**src/rtl/lsa_bus_ctl.sv**
```systemverilog
`default_nettype none
// ============================================================================
// Module   : lsa_bus_ctl
// Purpose  : Single-outstanding memory bus sequencer between the LSA CPU core
//            and lsa_mem. Turns a req/ack request into registered
//            mem_fetch/mem_oe/mem_we/mem_add/mem_in strobes with programmable
//            read-wait and write-hold timing, and captures read data.
// Revision : 1.0 - initial release
// ============================================================================
module lsa_bus_ctl #(
  parameter int unsigned RD_WAIT   = 1,
  parameter int unsigned WR_CYCLES = 1
) (
  input  logic        clock_in,
  input  logic        reset_in,
  input  logic        cpu_req,
  input  logic        cpu_rnw,
  input  logic        cpu_fetch,
  input  logic [15:0] cpu_add,
  input  logic [15:0] cpu_wdata,
  output logic        cpu_ack,
  output logic        cpu_busy,
  output logic [15:0] cpu_rdata,
  output logic        mem_fetch,
  output logic        mem_oe,
  output logic        mem_we,
  output logic [15:0] mem_add,
  output logic [15:0] mem_in,
  input  logic [15:0] mem_rdata
);

  // Counter preload for a phase lasting 'cycles' clocks. Zero is treated as
  // one cycle; values above the 4-bit counter range saturate at 16 cycles.
  function automatic logic [3:0] load_val(input int unsigned cycles);
    if (cycles <= 32'd1) begin
      return 4'd0;
    end else if (cycles >= 32'd16) begin
      return 4'd15;
    end else begin
      return 4'(cycles - 32'd1);
    end
  endfunction

  localparam logic [3:0] c_rd_load = load_val(RD_WAIT);
  localparam logic [3:0] c_wr_load = load_val(WR_CYCLES);

  typedef enum logic [1:0] {
    ST_IDLE  = 2'd0,
    ST_READ  = 2'd1,
    ST_WRITE = 2'd2,
    ST_DONE  = 2'd3
  } state_t;

  state_t     r_state;
  state_t     w_next_state;
  logic [3:0] r_cnt;
  logic [3:0] w_next_cnt;
  logic       r_fetch;
  logic       w_accept;
  logic       w_capture;
  logic       w_fetch_bit;

  // Next-state and wait-counter logic; also flags acceptance and read capture.
  always_comb begin
    w_next_state = r_state;
    w_next_cnt   = r_cnt;
    w_accept     = 1'b0;
    w_capture    = 1'b0;
    case (r_state)
      ST_IDLE: begin
        if (cpu_req) begin
          w_accept = 1'b1;
          if (cpu_rnw) begin
            w_next_state = ST_READ;
            w_next_cnt   = c_rd_load;
          end else begin
            w_next_state = ST_WRITE;
            w_next_cnt   = c_wr_load;
          end
        end
      end
      ST_READ: begin
        if (r_cnt == 4'd0) begin
          w_capture    = 1'b1;
          w_next_state = ST_DONE;
        end else begin
          w_next_cnt = r_cnt - 4'd1;
        end
      end
      ST_WRITE: begin
        if (r_cnt == 4'd0) begin
          w_next_state = ST_DONE;
        end else begin
          w_next_cnt = r_cnt - 4'd1;
        end
      end
      ST_DONE: begin
        // Request is deliberately ignored here; the CPU drops it during ack.
        w_next_state = ST_IDLE;
      end
      default: begin
        w_next_state = ST_IDLE;
        w_next_cnt   = 4'd0;
      end
    endcase
  end

  // Fetch qualifier for the upcoming READ phase: fresh from the CPU on the
  // accepting edge, otherwise the value latched at acceptance.
  always_comb begin
    w_fetch_bit = r_fetch;
    if (w_accept) begin
      w_fetch_bit = cpu_fetch;
    end
  end

  // State register and wait counter.
  always_ff @(posedge clock_in or negedge reset_in) begin
    if (!reset_in) begin
      r_state <= ST_IDLE;
      r_cnt   <= 4'd0;
    end else begin
      r_state <= w_next_state;
      r_cnt   <= w_next_cnt;
    end
  end

  // Registered strobes decoded from the next state so they line up with it.
  always_ff @(posedge clock_in or negedge reset_in) begin
    if (!reset_in) begin
      mem_oe    <= 1'b0;
      mem_we    <= 1'b0;
      mem_fetch <= 1'b0;
      cpu_ack   <= 1'b0;
      cpu_busy  <= 1'b0;
    end else begin
      mem_oe    <= (w_next_state == ST_READ);
      mem_we    <= (w_next_state == ST_WRITE);
      mem_fetch <= (w_next_state == ST_READ) && w_fetch_bit;
      cpu_ack   <= (w_next_state == ST_DONE);
      cpu_busy  <= (w_next_state != ST_IDLE);
    end
  end

  // Address/data latches and read-data capture; CPU bus may change after accept.
  always_ff @(posedge clock_in or negedge reset_in) begin
    if (!reset_in) begin
      r_fetch   <= 1'b0;
      mem_add   <= 16'h0000;
      mem_in    <= 16'h0000;
      cpu_rdata <= 16'h0000;
    end else begin
      if (w_accept) begin
        r_fetch <= cpu_fetch;
        mem_add <= cpu_add;
        if (!cpu_rnw) begin
          mem_in <= cpu_wdata;
        end
      end
      if (w_capture) begin
        cpu_rdata <= mem_rdata;
      end
    end
  end

endmodule
`default_nettype wire

```
**config.mk**
```make
export PLATFORM = ihp-sg13g2
export DESIGN_NAME = lsa_bus_ctl
export DESIGN_NICKNAME = d
export VERILOG_FILES = /design/src/rtl/lsa_bus_ctl.sv
export SDC_FILE = /design/constraint.sdc
export NUM_CORES = 1
export LEC_CHECK = 0
export ABC_AREA = 0
export BUFFER_PORTS_ARGS = -buffer_cell sg13g2_buf_2
export CAP_MARGIN = 20
export CELL_PAD_IN_SITES_DETAIL_PLACEMENT = 0
export CELL_PAD_IN_SITES_GLOBAL_PLACEMENT = 1
export CORE_MARGIN = 20
export CORE_UTILIZATION = 30
export DETAILED_ROUTE_END_ITERATION = 7
export PLACE_DENSITY = 0.75
export SETUP_SLACK_MARGIN = 0.4
export SLEW_MARGIN = 20
export SYNTH_ARGS = -nofsm -noshare
export SYNTH_HDL_FRONTEND = slang
export SYNTH_SLANG_ARGS = --single-unit
```
**constraint.sdc**
```tcl
create_clock -name clock_in -period 1 [get_ports clock_in]
set_input_delay 0.1 -clock clock_in [delete_from_list [all_inputs] [get_ports clock_in]]
set_output_delay 0.1 -clock clock_in [all_outputs]
set_load 0.02 [all_outputs]
```
-- Word level (Yosys, flattened, before mapping)
Cells that the tools add are included.
- bits in registers: 60
- bits of input ports: 53
- output and inout port bits: 53
- word-level logic and storage cells: 41
- $add $sub $neg: 1
- equal/unequal tests: 8
- mux-type cells: 12
- bitwise operators: 1
- reductions and logical operators: 8
- operator list (operator ; number):
    $eq A2 B2 Y1 const B ; 4
    $mux W4 ; 2
    $pmux W4 S2 ; 1
    $mux W2 ; 3
    $pmux W2 S3 ; 1
    $mux W1 ; 5
    $eq A2 B1 Y1 const B ; 2
    $logic_not A4 Y1 ; 1
    $ne A2 B2 Y1 const B ; 2
    $reduce_bool A2 Y1 ; 2
    $sub A4 B1 Y4 const B ; 1
    $reduce_and A3 Y1 ; 1
    $logic_not A2 Y1 ; 1
    $reduce_and A2 Y1 ; 1
    $reduce_or A2 Y1 ; 1
    $logic_and A1 B1 Y1 ; 1
    $not A1 Y1 ; 1

-- Logic depth before layout (Yosys ltp)
Gate-level depths: netlist of the first run.
- depth in word-level cells: 5
- mapped depth: 6
- mapped depth without buffers: 3

-- Worst setup path after synthesis of the first run
OpenSTA, ideal clock, no wires.
- path kind: register to register
- start: register r_state[0]
- end: register cpu_rdata[10]
- library setup time: 119 ps
- data arrival time: 778 ps
- path slack: 103 ps
- cell stages (with the launch flop): 7
- buffers on the path: 3
- period minus slack after synthesis: 897 ps
- path through: dfrbpq_1 buf_8 nor2b_1 nand2_2 buf_8 buf_16 mux2_1
- word-level cells in the longest chain between the ends: 2
- ends and longest elaborated chain (item ; line ; text):
    start: declaration ; 54 ; state_t r_state;
    start signal: assignment ; 123 ; r_state <= w_next_state;
    $eq A2 B1 Y1 ; 69 ; case (r_state)
    $mux W1 ; 69 ;
    end signal: assignment ; 161 ; cpu_rdata <= mem_rdata;
    end: declaration ; 23 ; output logic [15:0] cpu_rdata,
No other way between the ends.
A chain may end at the register's enable or synchronous reset.

-- Worst setup path in the final report of the first run
- start: register r_cnt[1]
- end: register cpu_rdata[10]
- word-level cells in the longest chain between the ends: 3
- ends and longest elaborated chain (item ; line ; text):
    start: declaration ; 56 ; logic [3:0] r_cnt;
    start signal: assignment ; 124 ; r_cnt <= w_next_cnt;
    $logic_not A4 Y1 ; 83 ; if (r_cnt == 4'd0) begin
    $mux W1 ; 83 ;
    $mux W1 ; 69 ;
No other way between the ends.

==> results by stage, run 1 <==
Clock network:
- The clock buffer count from CTS is 17.
- The maximum clock insertion buffer count is 2.
- The CTS tree is done.
- The post-CTS clock slew at the launch and capture registers of the worst setup and hold paths is 0.03 ns.
- The clock network latency to the later pin of the worst-skew pair is 0.33 ns.
- The root buffer cell is buf_4.
- The clock drives 60 sinks.
- The number of H-tree levels is 4.

Run status:
- The checks that failed: max-fanout violations.
- The flow ran to the end, but the final reports show violations.

Die:
- After floorplanning, the core was sized to cover 14200 µm².
- In this run the horizontal extent of the chip is 162 µm.
- The area of the die is 26300 µm².
- The die height is 162 µm.
- The starting utilization of the core area is 31.4%.
- 106 I/O pins were placed.
- The count of standard-cell rows is 31.
- Tap insertion was completed with 0 tapcells.

Pwr:
- VDD sags by at most 16100 µV.
- Net switching is 23.7% of the power.
- The portion of total power attributed to combinational logic is 41.4%.
- The fraction of power consumed by the clock network is 15.9%.
- Cell internal power was estimated by the tool at 9.90 mW.
- Dividing total power by cell area gives a power density of 1570 nW/µm².
- For this design the total switching power over the nets is 3.07 mW.
- Sequential cells burn 42.8% of the power.
- The leakage power of the design is 482 nW.

Timing:
- The tightest hold margin is 0.0228 ns.
- Headroom to the max-slew limit came out at 91.1%.
- In the final timing run, aggregate negative setup slack is 0 ns.
- The max-slew violation count is 0.
- The worst-case clock skew is 0.00531 ns.
- Setup violations remaining at the end of the flow were counted as 0.
- The final number of hold-violating endpoints is 0.
- For the pin with the worst max-slew slack, the measured transition is 0.224 ns.
- The final clock period utilization by the worst path is 93.3%.
- The max-fanout violation count is 1.
- Setup repair after global routing could not meet its margin everywhere.
- The worst path needs 0.933 ns of the cycle, external delays included.
- Derived from the worst setup path, the maximum achievable clock frequency is 1070 MHz.

Setup path:
- The worst setup path is captured at a register.
- The critical path is of the reg2reg type.
- The critical path data arrival time is 1.14 ns.
- The critical path startpoint category is a register.
- Data on the critical path is required at its endpoint by 1.21 ns.
- The largest fanout of any net on the critical path is 6.

Job:
- The tool flagged a number of max-cap violations equal to 0.

Placement:
- The last weighted congestion value of the routability-driven placer is 0.547.
- Detailed placement finished with a half-perimeter wire length of 7.13 mm.
- Input and output buffers added on the ports amount to 105.
- The post-place instance area is 5440 µm².

Global route:
- For this run the aggregate overflow at the end of global routing stands at 0.
- Entering global routing, the biggest net connects 17 pins.
- The global routing usage summed across all routing layers is 5.79%.
- The number of global-route vias before repair came to 2242.
- The number of antenna violations at the first check in global routing is 0.
- The wire length of the first global-routing pass is 16.3 mm.

Layout:
- Of the cells placed in the final design, the portion with a size suffix greater than 1 is 53.1%.
- Leaving out fill and tap cells, the most frequent cell in the layout is buf_8.
- The repair_antennas step left the layout with diodes totalling 0.
- Leaving out fill and tap cells, the most frequent cells in the layout are buf_8, buf_1, buf_2, dfrbpq_2, dlygate4sd3_1.
- The post-layout instance area is 8270 µm².
- The count of nets after finishing is 456.
- Relative to the synthesized area, the layout overhead comes to 85.0%.

Route:
- The count of routing violations after the opening detailed-route iteration is 55.
- The pre-antenna-repair detailed-routing pass consisted of 4 iterations.
- After detailed routing, the average wire length per cell comes to 27.9 µm.
- The post-route DRC violation count is 0.
- Once detail routing completed, the nets flagged for antenna violations numbered 0.
- The routed layout has 2092 vias.
- The via-per-instance ratio is 5.03.
- For this block, the routed nets add up to 11.6 mm of wire.

Logic synthesis:
- Synthesis produced 160 cells.
- The synthesized netlist devotes 0.325% of its cell area to XOR and XNOR gates.
- A synthesized cell averages 27.9 µm².
- The portion of netlist area occupied by mux cells is 20.9%.
- The sequential element share of the synthesized area is 65.7%.
- The fraction of post-synthesis cell area in the top cell type by area is 65.7%.
- The synthesized design spends more area on one cell type than any other, namely dfrbpq_1.
- The net count after synthesis is 213.
- By area, the combinational part of the netlist is dominated by multiplexers.
- Sorting the synthesized cells by area gives the leading types as dfrbpq_1, mux2_1, buf_8, mux2_2, a21oi_1.
- Counting flops and latches in the post-synthesis netlist gives 60.
- The netlist uses 25 different library cells.
- For this run, the number of Yosys warnings is 1.
- The fraction of the mapped netlist area in simple logic gates is 5.60%.
- The compound-cell area share of the yosys netlist is 2.27%.
- After synthesis the cells add up to 4470 µm².

Worst hold path:
- The class of the most critical hold timing path is in2reg.
repair_timing:
action | CTS | global route
resized for setup | 127 | 16
setup endpoints to repair | 113 | 113
setup buffers | 32 | 23
endpoints found under the hold margin | 51 | 0
pin swaps | 8 | 7
hold buffers | 50 | 0
sequential cells by signal (all words and copies together) (netlist names):
signal,cells
mem_we,1
mem_fetch,1
cpu_ack,1
r_state,2
cpu_busy,1
r_fetch,1
cpu_rdata,16
mem_add,16
r_cnt,4
mem_oe,1
mem_in,16
synth_stat cells:
cell / number
nor2_2: 1
buf_4: 1
nor3_1: 2
a21oi_1: 6
nand2_2: 2
o21ai_1: 4
xnor2_1: 1
nand2b_1: 1
nor2_1: 4
or3_1: 1
nor4_2: 1
buf_16: 1
nand3_1: 1
nand2_1: 4
mux2_2: 6
and3_1: 1
buf_8: 6
or4_1: 2
nand3b_1: 2
mux2_1: 45
nor2b_1: 1
a22oi_1: 1
dfrbpq_1: 60
nor2b_2: 1
inv_1: 5
worst max-delay path, cell delays in order (launching register included):
cell and delay (ns):
dfrbpq_1 0.22, nor4_2 0.17, nand2_2 0.10, buf_4 0.11
buf_8 0.08, mux2_1 0.14
through the flow:
step,utilization (%),power [mW],setup slack (ns),std cells
finish,58.1,13.0,0.0668,416
global route,58.1,13.5,0.0231,416
CTS,56.1,12.5,0.145,393
detailed placement,38.2,8.07,0.0185,279
global placement,38.2,8.06,0.0494,279
floorplan,-,7.09,0.139,160
logic make-up after synthesis:
group / after synthesis
buf+inv: 13
xor+xnor: 1
compound gates: 11
mux: 51
flops: 60
simple gates: 24
routing by layer:
| layer | vias up | GRT usage (%) | wire length, µm |
|---|---|---|---|
| Metal1 | 1113 | - | - |
| Metal2 | 963 | 14.9 | 6530 |
| Metal3 | 16 | 8.99 | 5020 |
| Metal4 | 0 | 0 | 78 |
| Metal5 | - | 0 | 0 |
final cells by class:
class / count / area (µm²)
clock inverters: 4 / 21.8
clock buffers: 28 / 472
fillers: 672 / 5960
repair buffers: 232 / 3370
flip-flops and latches: 60 / 3040
inverters: 5 / 27.2
multi-input cells: 87 / 1330
power by group through the flow:
stage | Sequential, mW | Combinational (mW) | Clock (mW)
floorplan | 5.65 | 1.45 | 0
finish | 5.55 | 5.36 | 2.06
CTS | 5.50 | 4.89 | 2.10
global placement | 5.15 | 2.91 | 0
global route | 5.62 | 5.63 | 2.20
detailed placement | 5.15 | 2.92 | 0
worst paths after layout:
check / startpoint / to / slack (ns) / depth (start not counted)
min in group asynchronous: reset_in / mem_add[6]$_DFFE_PN0P_ / 0.04 / 1
worst min-delay path: cpu_rnw / mem_we$_DFF_PN0_ / 0.02 / 4
max in group asynchronous: reset_in / mem_in[11]$_DFFE_PN0P_ / 0.59 / 3
worst min register to register: r_fetch$_DFF_PN0_ / r_fetch$_DFF_PN0_ / 0.33 / 1
worst max register to register: r_cnt[1]$_DFFE_PN0P_ / cpu_rdata[10]$_DFFE_PN0P_ / 0.07 / 5
worst max-delay path: r_cnt[1]$_DFFE_PN0P_ / cpu_rdata[10]$_DFFE_PN0P_ / 0.07 / 5
Power figures use the tool's default switching activity.
==> inputs of run 2 (changes only) <==
==> constraint.sdc (replaced) <==
create_clock -name clock_in -period 1.1 [get_ports clock_in]
set_input_delay 0.11 -clock clock_in [delete_from_list [all_inputs] [get_ports clock_in]]
set_output_delay 0.11 -clock clock_in [all_outputs]
set_load 0.02 [all_outputs]
==> results by stage, run 2 (same netlist as run 1, synthesis figures left out) <==
Die:
- 106 I/O pins were placed.
- After floorplanning, the core was divided into 31 placement rows.
- The die is 162 µm tall.
- The floorplan core area is 14200 µm².
- The width of the die is 162 µm.
- The area of the die is 26300 µm².
- The starting utilization of the core area is 31.4%.
- The flow inserted 0 tap cells.

Clock network:
- Clock tree synthesis selected as its root buffer the cell buf_4.
- The TritonCTS sink count is 60.
- Counting along the longest clock path gives a buffer depth of 2.
- TritonCTS built the clock tree.
- The post-CTS clock slew at the launch and capture registers of the worst setup and hold paths is 0.03 ns.
- Clock latency on the worst-skew pair, taken at its later pin, is 0.33 ns.
- The H-tree was split into 4 levels.
- The number of clock buffers added by TritonCTS is 17.

Layout:
- Leaving out fill and tap cells, the most frequent cells in the layout are buf_8, buf_1, dfrbpq_2, buf_2, dlygate4sd3_1.
- In the final layout, the registers with the most flip-flops are cpu_rdata x16, mem_add x16, mem_in x16.
- After filler insertion, the fill cell instance count of the layout stands at 677.
- The repair_antennas step left the layout with diodes totalling 0.
- The fraction of final layout cells sized beyond drive strength 1 is 52.7%.
- The most common library cell in the layout ignoring fill and taps is buf_8.
- Once layout is done, the placed cells without fillers occupy 8240 µm².
- The net count of the finished layout is 459.
- Cells fill 57.9% of the core in the end.
- The synthesis-to-finish area growth is 84.4%.

Pwr:
- In this run the static leakage power is 481 nW.
- In this run, flip-flops and latches consume 43.0% of the power.
- The proportion of total power due to net switching is 24.1%.
- After layout, the design draws a total of 11.7 mW.
- Cell internal power was estimated by the tool at 8.85 mW.
- The portion of total power attributed to combinational logic is 40.6%.
- The fraction of power consumed by the clock network is 16.4%.
- The worst vdd rail ir drop is 18200 µV.
- The power density normalized to cell area is 1420 nW/µm².
- For this design the total switching power over the nets is 2.81 mW.

Job:
- Across the run, the number of max-cap violations was 0.

Route:
- The count of routing violations after the opening detailed-route iteration is 55.
- The post-route DRC violation count is 0.
- The routed layout has 2110 vias.
- The number of iterations in the first detailed-routing pass is 4.
- In this run the remaining antenna-violating nets after routing total 0.
- The detailed-route wire length is 12.2 mm.
- In the routed layout, each cell is associated on average with a via count of 5.04.
- The routed wirelength normalized by instance count is 29.0 µm.

Setup path:
- In this run the critical register-to-register path is launched from r_cnt[2]$_DFFE_PN0P_.
- Traced cell by cell, the critical path runs through nor4_2 -> nand2_2 -> buf_4 -> mux2_1.
- The number of buffers and inverters on the critical path is 1.
- Measured in cells, the most critical reg-to-reg path has a length of 4.
- STA puts the critical path data arrival time at 1.13 ns.
- At the worst endpoint, the required time is 1.31 ns.
- In this run the register-to-register setup slack is 0.18 ns.
- The delay of the slowest cell on the worst path is 0.19 ns.
- STA classifies the critical path startpoint as a register.
- The critical path's top delay family is simple AND/OR/NAND/NOR gates.
- The reg-to-reg endpoint is cpu_rdata[11]$_DFFE_PN0P_.
- The critical path's slowest cell is dfrbpq_2.
- Along the worst path, the maximum fanout reaches 5.
- The critical path endpoint category is a register.
- The kind of critical path is reg2reg.

Global route:
- The number of global-route vias before repair is 2241.
- The number of antenna violations at the first check in global routing is 0.
- The wire length of the first global-routing pass is 17.1 mm.
- The total overflow left after global routing is 0.
- Entering global routing, the biggest net connects 17 pins.
- Global routing consumed, over all layers together, 6.18% of the routing resources.

Placement:
- The post-place instance area is 5410 µm².
- Buffers placed on the I/O ports in this run total 105.
- At the end of routability-driven placement, the weighted congestion stood at 0.543.
- The sum of net half-perimeters after detailed placement is 7.10 mm.

Timing:
- The max-fanout violation count came to 1.
- The minimum clock period is 0.917 ns.
- The worst-case clock skew is 0.00341 ns.
- For this run, the top clock speed supported by timing is 1090 MHz.
- The max-slew violation count is 0.
- Setup repair after global routing could not meet its margin everywhere.
- The remaining max-slew budget at the tightest pin is 90.6%.
- The final clock period utilization by the worst path is 83.4%.
- In the final timing run, aggregate negative setup slack is 0 ns.
- Setup violations remaining at the end of the flow were counted as 0.
- The slew at the pin closest to its max-slew limit is 0.237 ns.
- The final number of hold-violating endpoints is 0.

Worst hold path:
- The critical hold path startpoint is cpu_rnw.
- The sink of the worst hold path is mem_we$_DFF_PN0_.
- Along the worst hold path, the cell count comes to 4.
- The class of the most critical hold timing path is in2reg.

Run status:
- The final reports fail on max-fanout violations.
- The run finished, with violations left.
run 2: changes by cell type in the layout (fill, tap and decap cells not counted), sizes merged:
cell | previous run | this run
buf | 210 | 212
dlygate4sd3 | 50 | 51
run 2: power groups by stage:
stage	clock [mW]	combinational (mW)	sequential, mW
final	1.92	4.73	5.02
after global routing	2.04	4.96	5.09
after CTS	1.93	4.38	4.98
after detailed placement	0	2.64	4.67
after global placement	0	2.62	4.67
after floorplan	0	1.31	5.13
run 2: layer usage:
| layer | up-vias | part of all wire [%] | wire length, µm | global-route usage (%) |
|---|---|---|---|---|
| Metal1 | 1119 | - | - | - |
| Metal2 | 961 | 55 | 6750 | 15.9 |
| Metal3 | 26 | 44 | 5310 | 9.61 |
| Metal4 | 4 | 0.80 | 97 | 0 |
| Metal5 | - | 0.074 | 9 | 0 |
run 2: repair_timing:
| action | CTS | global route |
|---|---|---|
| endpoints found under the hold margin | 51 | 1 |
| setup endpoints to repair | 112 | 113 |
| hold buffers | 50 | 1 |
| resized for setup | 126 | 16 |
| pin swaps | 8 | 6 |
| setup buffers | 34 | 24 |
run 2: area by class of cell:
type / instances / area (µm²) / area share, %
sequential: 60 / 3050 / 37.0
clock inverter: 4 / 21.8 / 0.264
timing repair buffer: 235 / 3340 / 40.5
multi-input combinational: 87 / 1340 / 16.2
inverter: 5 / 27.2 / 0.330
clock buffer: 28 / 472 / 5.72
run 2: through the flow:
| stage | setup WS (ns) | std cells | hold slack (ns) |
|---|---|---|---|
| finish | 0.183 | 419 | 0.0232 |
| global route | 0.142 | 419 | 0.00942 |
| CTS | 0.214 | 394 | 0.000791 |
| detailed placement | 0.103 | 278 | 0.292 |
| global placement | 0.110 | 278 | 0.294 |
| floorplan | 0.239 | 160 | 0.207 |
run 2: worst max path at each step:
stage	startpoint	end	slack, ns	cells past startpoint
global route	r_cnt[2]$_DFFE_PN0P_	cpu_rdata[3]$_DFFE_PN0P_	0.14	4
floorplan	r_cnt[2]$_DFFE_PN0P_	cpu_rdata[10]$_DFFE_PN0P_	0.24	5
finish	r_cnt[2]$_DFFE_PN0P_	cpu_rdata[11]$_DFFE_PN0P_	0.18	4
global placement	r_cnt[0]$_DFFE_PN0P_	cpu_rdata[0]$_DFFE_PN0P_	0.11	4
CTS	r_cnt[0]$_DFFE_PN0P_	cpu_rdata[5]$_DFFE_PN0P_	0.21	4
detailed placement	r_cnt[0]$_DFFE_PN0P_	cpu_rdata[5]$_DFFE_PN0P_	0.10	4
run 2: worst reg2reg max path: stages (launching register included):
cell	delay [ns]
dfrbpq_2	0.19
nor4_2	0.18
nand2_2	0.15
buf_4	0.13
mux2_1	0.15
==> inputs of run 3 (changes only) <==
--- a/config.mk
+++ b/config.mk
@@ -5,7 +5,7 @@
 export SDC_FILE = /design/constraint.sdc
 export NUM_CORES = 1
 export LEC_CHECK = 0
-export ABC_AREA = 0
+export ABC_AREA = 1
 export BUFFER_PORTS_ARGS = -buffer_cell sg13g2_buf_2
 export CAP_MARGIN = 20
 export CELL_PAD_IN_SITES_DETAIL_PLACEMENT = 0
@@ -13,7 +13,7 @@
 export CORE_MARGIN = 20
 export CORE_UTILIZATION = 30
 export DETAILED_ROUTE_END_ITERATION = 7
-export PLACE_DENSITY = 0.75
+export PLACE_DENSITY = 0.77
 export SETUP_SLACK_MARGIN = 0.4
 export SLEW_MARGIN = 20
 export SYNTH_ARGS = -nofsm -noshare
==> constraint.sdc (replaced) <==
create_clock -name clock_in -period 0.9 [get_ports clock_in]
set_input_delay 0.09 -clock clock_in [delete_from_list [all_inputs] [get_ports clock_in]]
set_output_delay 0.09 -clock clock_in [all_outputs]
set_load 0.02 [all_outputs]
==> results by stage, run 3 <==
Timing:
- Measured against its own limit, the worst slew margin works out to 92.0%.
- The final critical path takes up 98.4% of the cycle.
- Setup violations remaining at the end of the flow were counted as 0.
- Setup repair after global routing could not meet its margin everywhere.
- For this run, the top clock speed supported by timing is 1130 MHz.
- The max-fanout violation count came to 1.
- The tightest hold margin is -0.0414 ns.
- The smallest clock period supported by the final layout is computed as 0.886 ns.
- For the pin with the worst max-slew slack, the measured transition is 0.201 ns.
- Setup slack closes at 0.0144 ns.
- On the final layout, the worst clock skew is 0.00366 ns.
- The final number of hold-violating endpoints is 1.
- The max-slew violation count is 0.

Die:
- The floorplan step defined a die boundary enclosing 26100 µm².
- The floorplan core area is 14200 µm².
- From bottom edge to top edge, the die measures 161 µm.
- The floorplan has 31 rows.
- Once the floorplan was initialized, standard cells occupied 31.2% of the core.
- The number of well taps is 0.
- 106 I/O pins were placed.
- The width of the die is 161 µm.

Setup path:
- The critical path endpoint category is a register.
- Among cell families on the critical path, the largest total delay comes from simple AND/OR/NAND/NOR gates.
- The critical path data arrival time is 1.08 ns.
- The critical path goes through nor2_2 -> nand3_1 -> nor2_2 -> buf_8 -> buf_16 -> nand2_2 -> o21ai_1.
- The worst register-to-register path has a setup slack of 0.01 ns.
- The most used cell along the critical path is nor2_2.
- STA puts the critical path data required time at 1.09 ns.
- The delay of the slowest cell on the worst path is 0.19 ns.
- The largest fanout of any net on the critical path is 8.
- The worst setup path is of the reg2reg kind.
- STA classifies the critical path startpoint as a register.
- The largest individual stage delay along the critical path comes from the cell dfrbpq_2.
- The number of buffers and inverters on the critical path is 2.

Logic synthesis:
- In the synthesized netlist the dominant register cell turns out to be dfrbpq_1.
- Each instance of the synthesized netlist takes up on average 21.9 µm².
- The commonest cells after synthesis are dfrbpq_1, mux2_1, nand2_1.
- The number of storage elements in the synthesis netlist is 60.
- The largest area contributor in the synthesized netlist is dfrbpq_1.
- The cell count after synthesis came out at 202.
- The area of the mapped netlist is 4430 µm².
- Summed over its instances, the top area cell type makes up 66.4% of the synthesized netlist area.
- The net count after synthesis is 255.
- The library cell with the highest instance count after synthesis is dfrbpq_1.
- By area the synthesized netlist is led by dfrbpq_1, mux2_1, nand2_1, o21ai_1, inv_1.
- The netlist uses 17 different library cells.
- The synthesis warning total is 1.
- The sequential element share of the synthesized area is 66.4%.

Run status:
- The flow ran to the end, but the final reports show violations.
- The checks that failed: negative hold slack, max-fanout violations.

Global route:
- The wire length of the first global-routing pass is 17.0 mm.
- The number of global-route vias before repair is 2446.
- Global routing used 6.03% of the available tracks across all layers.
- Summed over all layers, the global routing overflow is 0.
- Entering global routing, the biggest net connects 17 pins.
- The number of antenna violations at the first check in global routing was 0.

Clock network:
- Clock-pin slew was measured on the worst setup and hold paths at 0.03 ns.
- TritonCTS built the clock tree.
- The maximum clock insertion buffer count is 2.
- The hold-fix buffer count after cts is 49.
- The clock buffer count from CTS is 17.
- The TritonCTS sink count is 60.
- The clock tree synthesis step divided the H-tree into 4 levels.
- Clock latency on the worst-skew pair, taken at its later pin, is 0.33 ns.
- The cell sitting at the root of the clock tree is a buf_4.

Route:
- The wire length on Metal2 is 7.01 mm.
- The routed wirelength normalized by instance count is 24.4 µm.
- Before antenna repair, the detailed router went through 4 iterations.
- The count of routing violations after the opening detailed-route iteration is 67.
- The routed design uses 52 µm of Metal4 wire.
- The detailed-route wire length is 11.3 mm.
- The post-route DRC violation count is 0.
- Detailed routing placed a total of 4.22 mm of wire on Metal3.
- The number of antenna-violating nets in the routed design is 0.
- Using the TritonRoute via totals, the vias-per-cell ratio works out to 4.66.
- The vias after detailed routing is 2153.

Layout:
- The fraction of final layout cells sized beyond drive strength 1 is 48.1%.
- 0 antenna diodes ended up in the layout.
- The synthesis-to-finish area growth is 90.2%.
- The count of nets after finishing is 504.
- In the layout the commonest cells are buf_8, buf_1, buf_2, dfrbpq_2, dlygate4sd3_1.
- The count of filler cells inserted in the layout is 713.
- Leaving out fill and tap cells, the most frequent cell in the layout is buf_8.
- In the final layout, the registers with the most flip-flops are cpu_rdata x16, mem_add x16, mem_in x16.

Job:
- Max-cap violations in this run came to 0.

Pwr:
- The power density normalized to cell area is 1720 nW/µm².
- IR analysis of the VDD net gives a maximum drop of 26800 µV.
- The leakage power of the design is 460 nW.

Placement:
- In this run the tool buffered the top-level ports with 105 buffer cells.
- Detailed placement finished with a half-perimeter wire length of 7.25 mm.
- The pre-CTS setup slack is 0.0385 ns.
- The last weighted congestion value of the routability-driven placer is 0.539.

Worst hold path:
- The class of the most critical hold timing path is in2reg.
run 3: changes by cell type after synthesis, moves of 2 or more:
cell and delta:
a21oi_1 -4, buf_2 +2, buf_8 -3, inv_1 +21, mux2_1 -13, mux2_2 -6
nand2_1 +27, nand2_2 +3, nand3_1 +6, nand3b_1 -2, nor2_1 +2, nor2_2 +3
o21ai_1 +14, or4_1 -2
run 3: metrics by stage:
stage	setup TNS [ns]	util, %	cells	area [µm²]	power, mW
2_1_floorplan	-0.171	-	202	4510	7.91
3_3_place_gp	0	40.1	334	5690	9.33
3_5_place_dp	0	40.1	334	5690	9.39
4_1_cts	0	58.2	448	8250	14.3
5_1_grt	-0.456	59.4	462	8420	15.2
6_report	0	59.4	462	8420	14.5
run 3: path summary, 6_finish.rpt:
path                                 startpoint                       end  cells after the start
min in group asynchronous              reset_in      r_state[0]$_DFF_PN0_                      2
max in group asynchronous              reset_in     mem_in[5]$_DFFE_PN0P_                      2
hold reg to reg               r_fetch$_DFF_PN0_         r_fetch$_DFF_PN0_                      2
setup / recovery           r_cnt[1]$_DFFE_PN0P_  cpu_rdata[9]$_DFFE_PN0P_                      7
hold / removal                        cpu_fetch         r_fetch$_DFF_PN0_                      3
setup reg to reg           r_cnt[1]$_DFFE_PN0P_  cpu_rdata[9]$_DFFE_PN0P_                      7
run 3: timing repair:
action                     CTS  global route
setup buffers               35            14
setup endpoints to repair  113           113
resized for setup          119            12
pin swaps                    5             4
hold endpoints to repair    50             2
run 3: worst register-to-register path: stages (launching register included):
cell	delay, ns
dfrbpq_2	0.19
nor2_2	0.06
nand3_1	0.12
nor2_2	0.10
buf_8	0.11
buf_16	0.08
nand2_2	0.05
o21ai_1	0.05
run 3: cells by family after synthesis:
family          after synthesis  share of synthesized area, %
flops                        60                          66.4
simple gates                 56                          10.3
buf+inv                      33                          5.70
mux                          32                          13.1
compound gates               20                          4.10
xor+xnor                      1                         0.328
run 3: area by class of cell:
type | count | area (µm²) | share of cell area, %
multi-input combinational | 109 | 1280 | 15.3
sequential | 60 | 3040 | 36.1
inverter | 26 | 142 | 1.68
timing repair buffer | 237 | 3470 | 41.3
clock inverter | 4 | 21.8 | 0.259
clock buffer | 26 | 457 | 5.43
run 3: routing by layer:
layer	track usage [%]	share of wire (%)
Metal2	16.7	62
Metal3	8.42	37
Metal4	0	0.46
Metal5	0	0
run 3: where the power goes:
group | internal (mW) | switching (mW) | total [mW]
combinational | 3.82 | 2.14 | 5.96
clock | 1.46 | 0.802 | 2.26
sequential | 5.64 | 0.630 | 6.27
total | 10.9 | 3.57 | 14.5
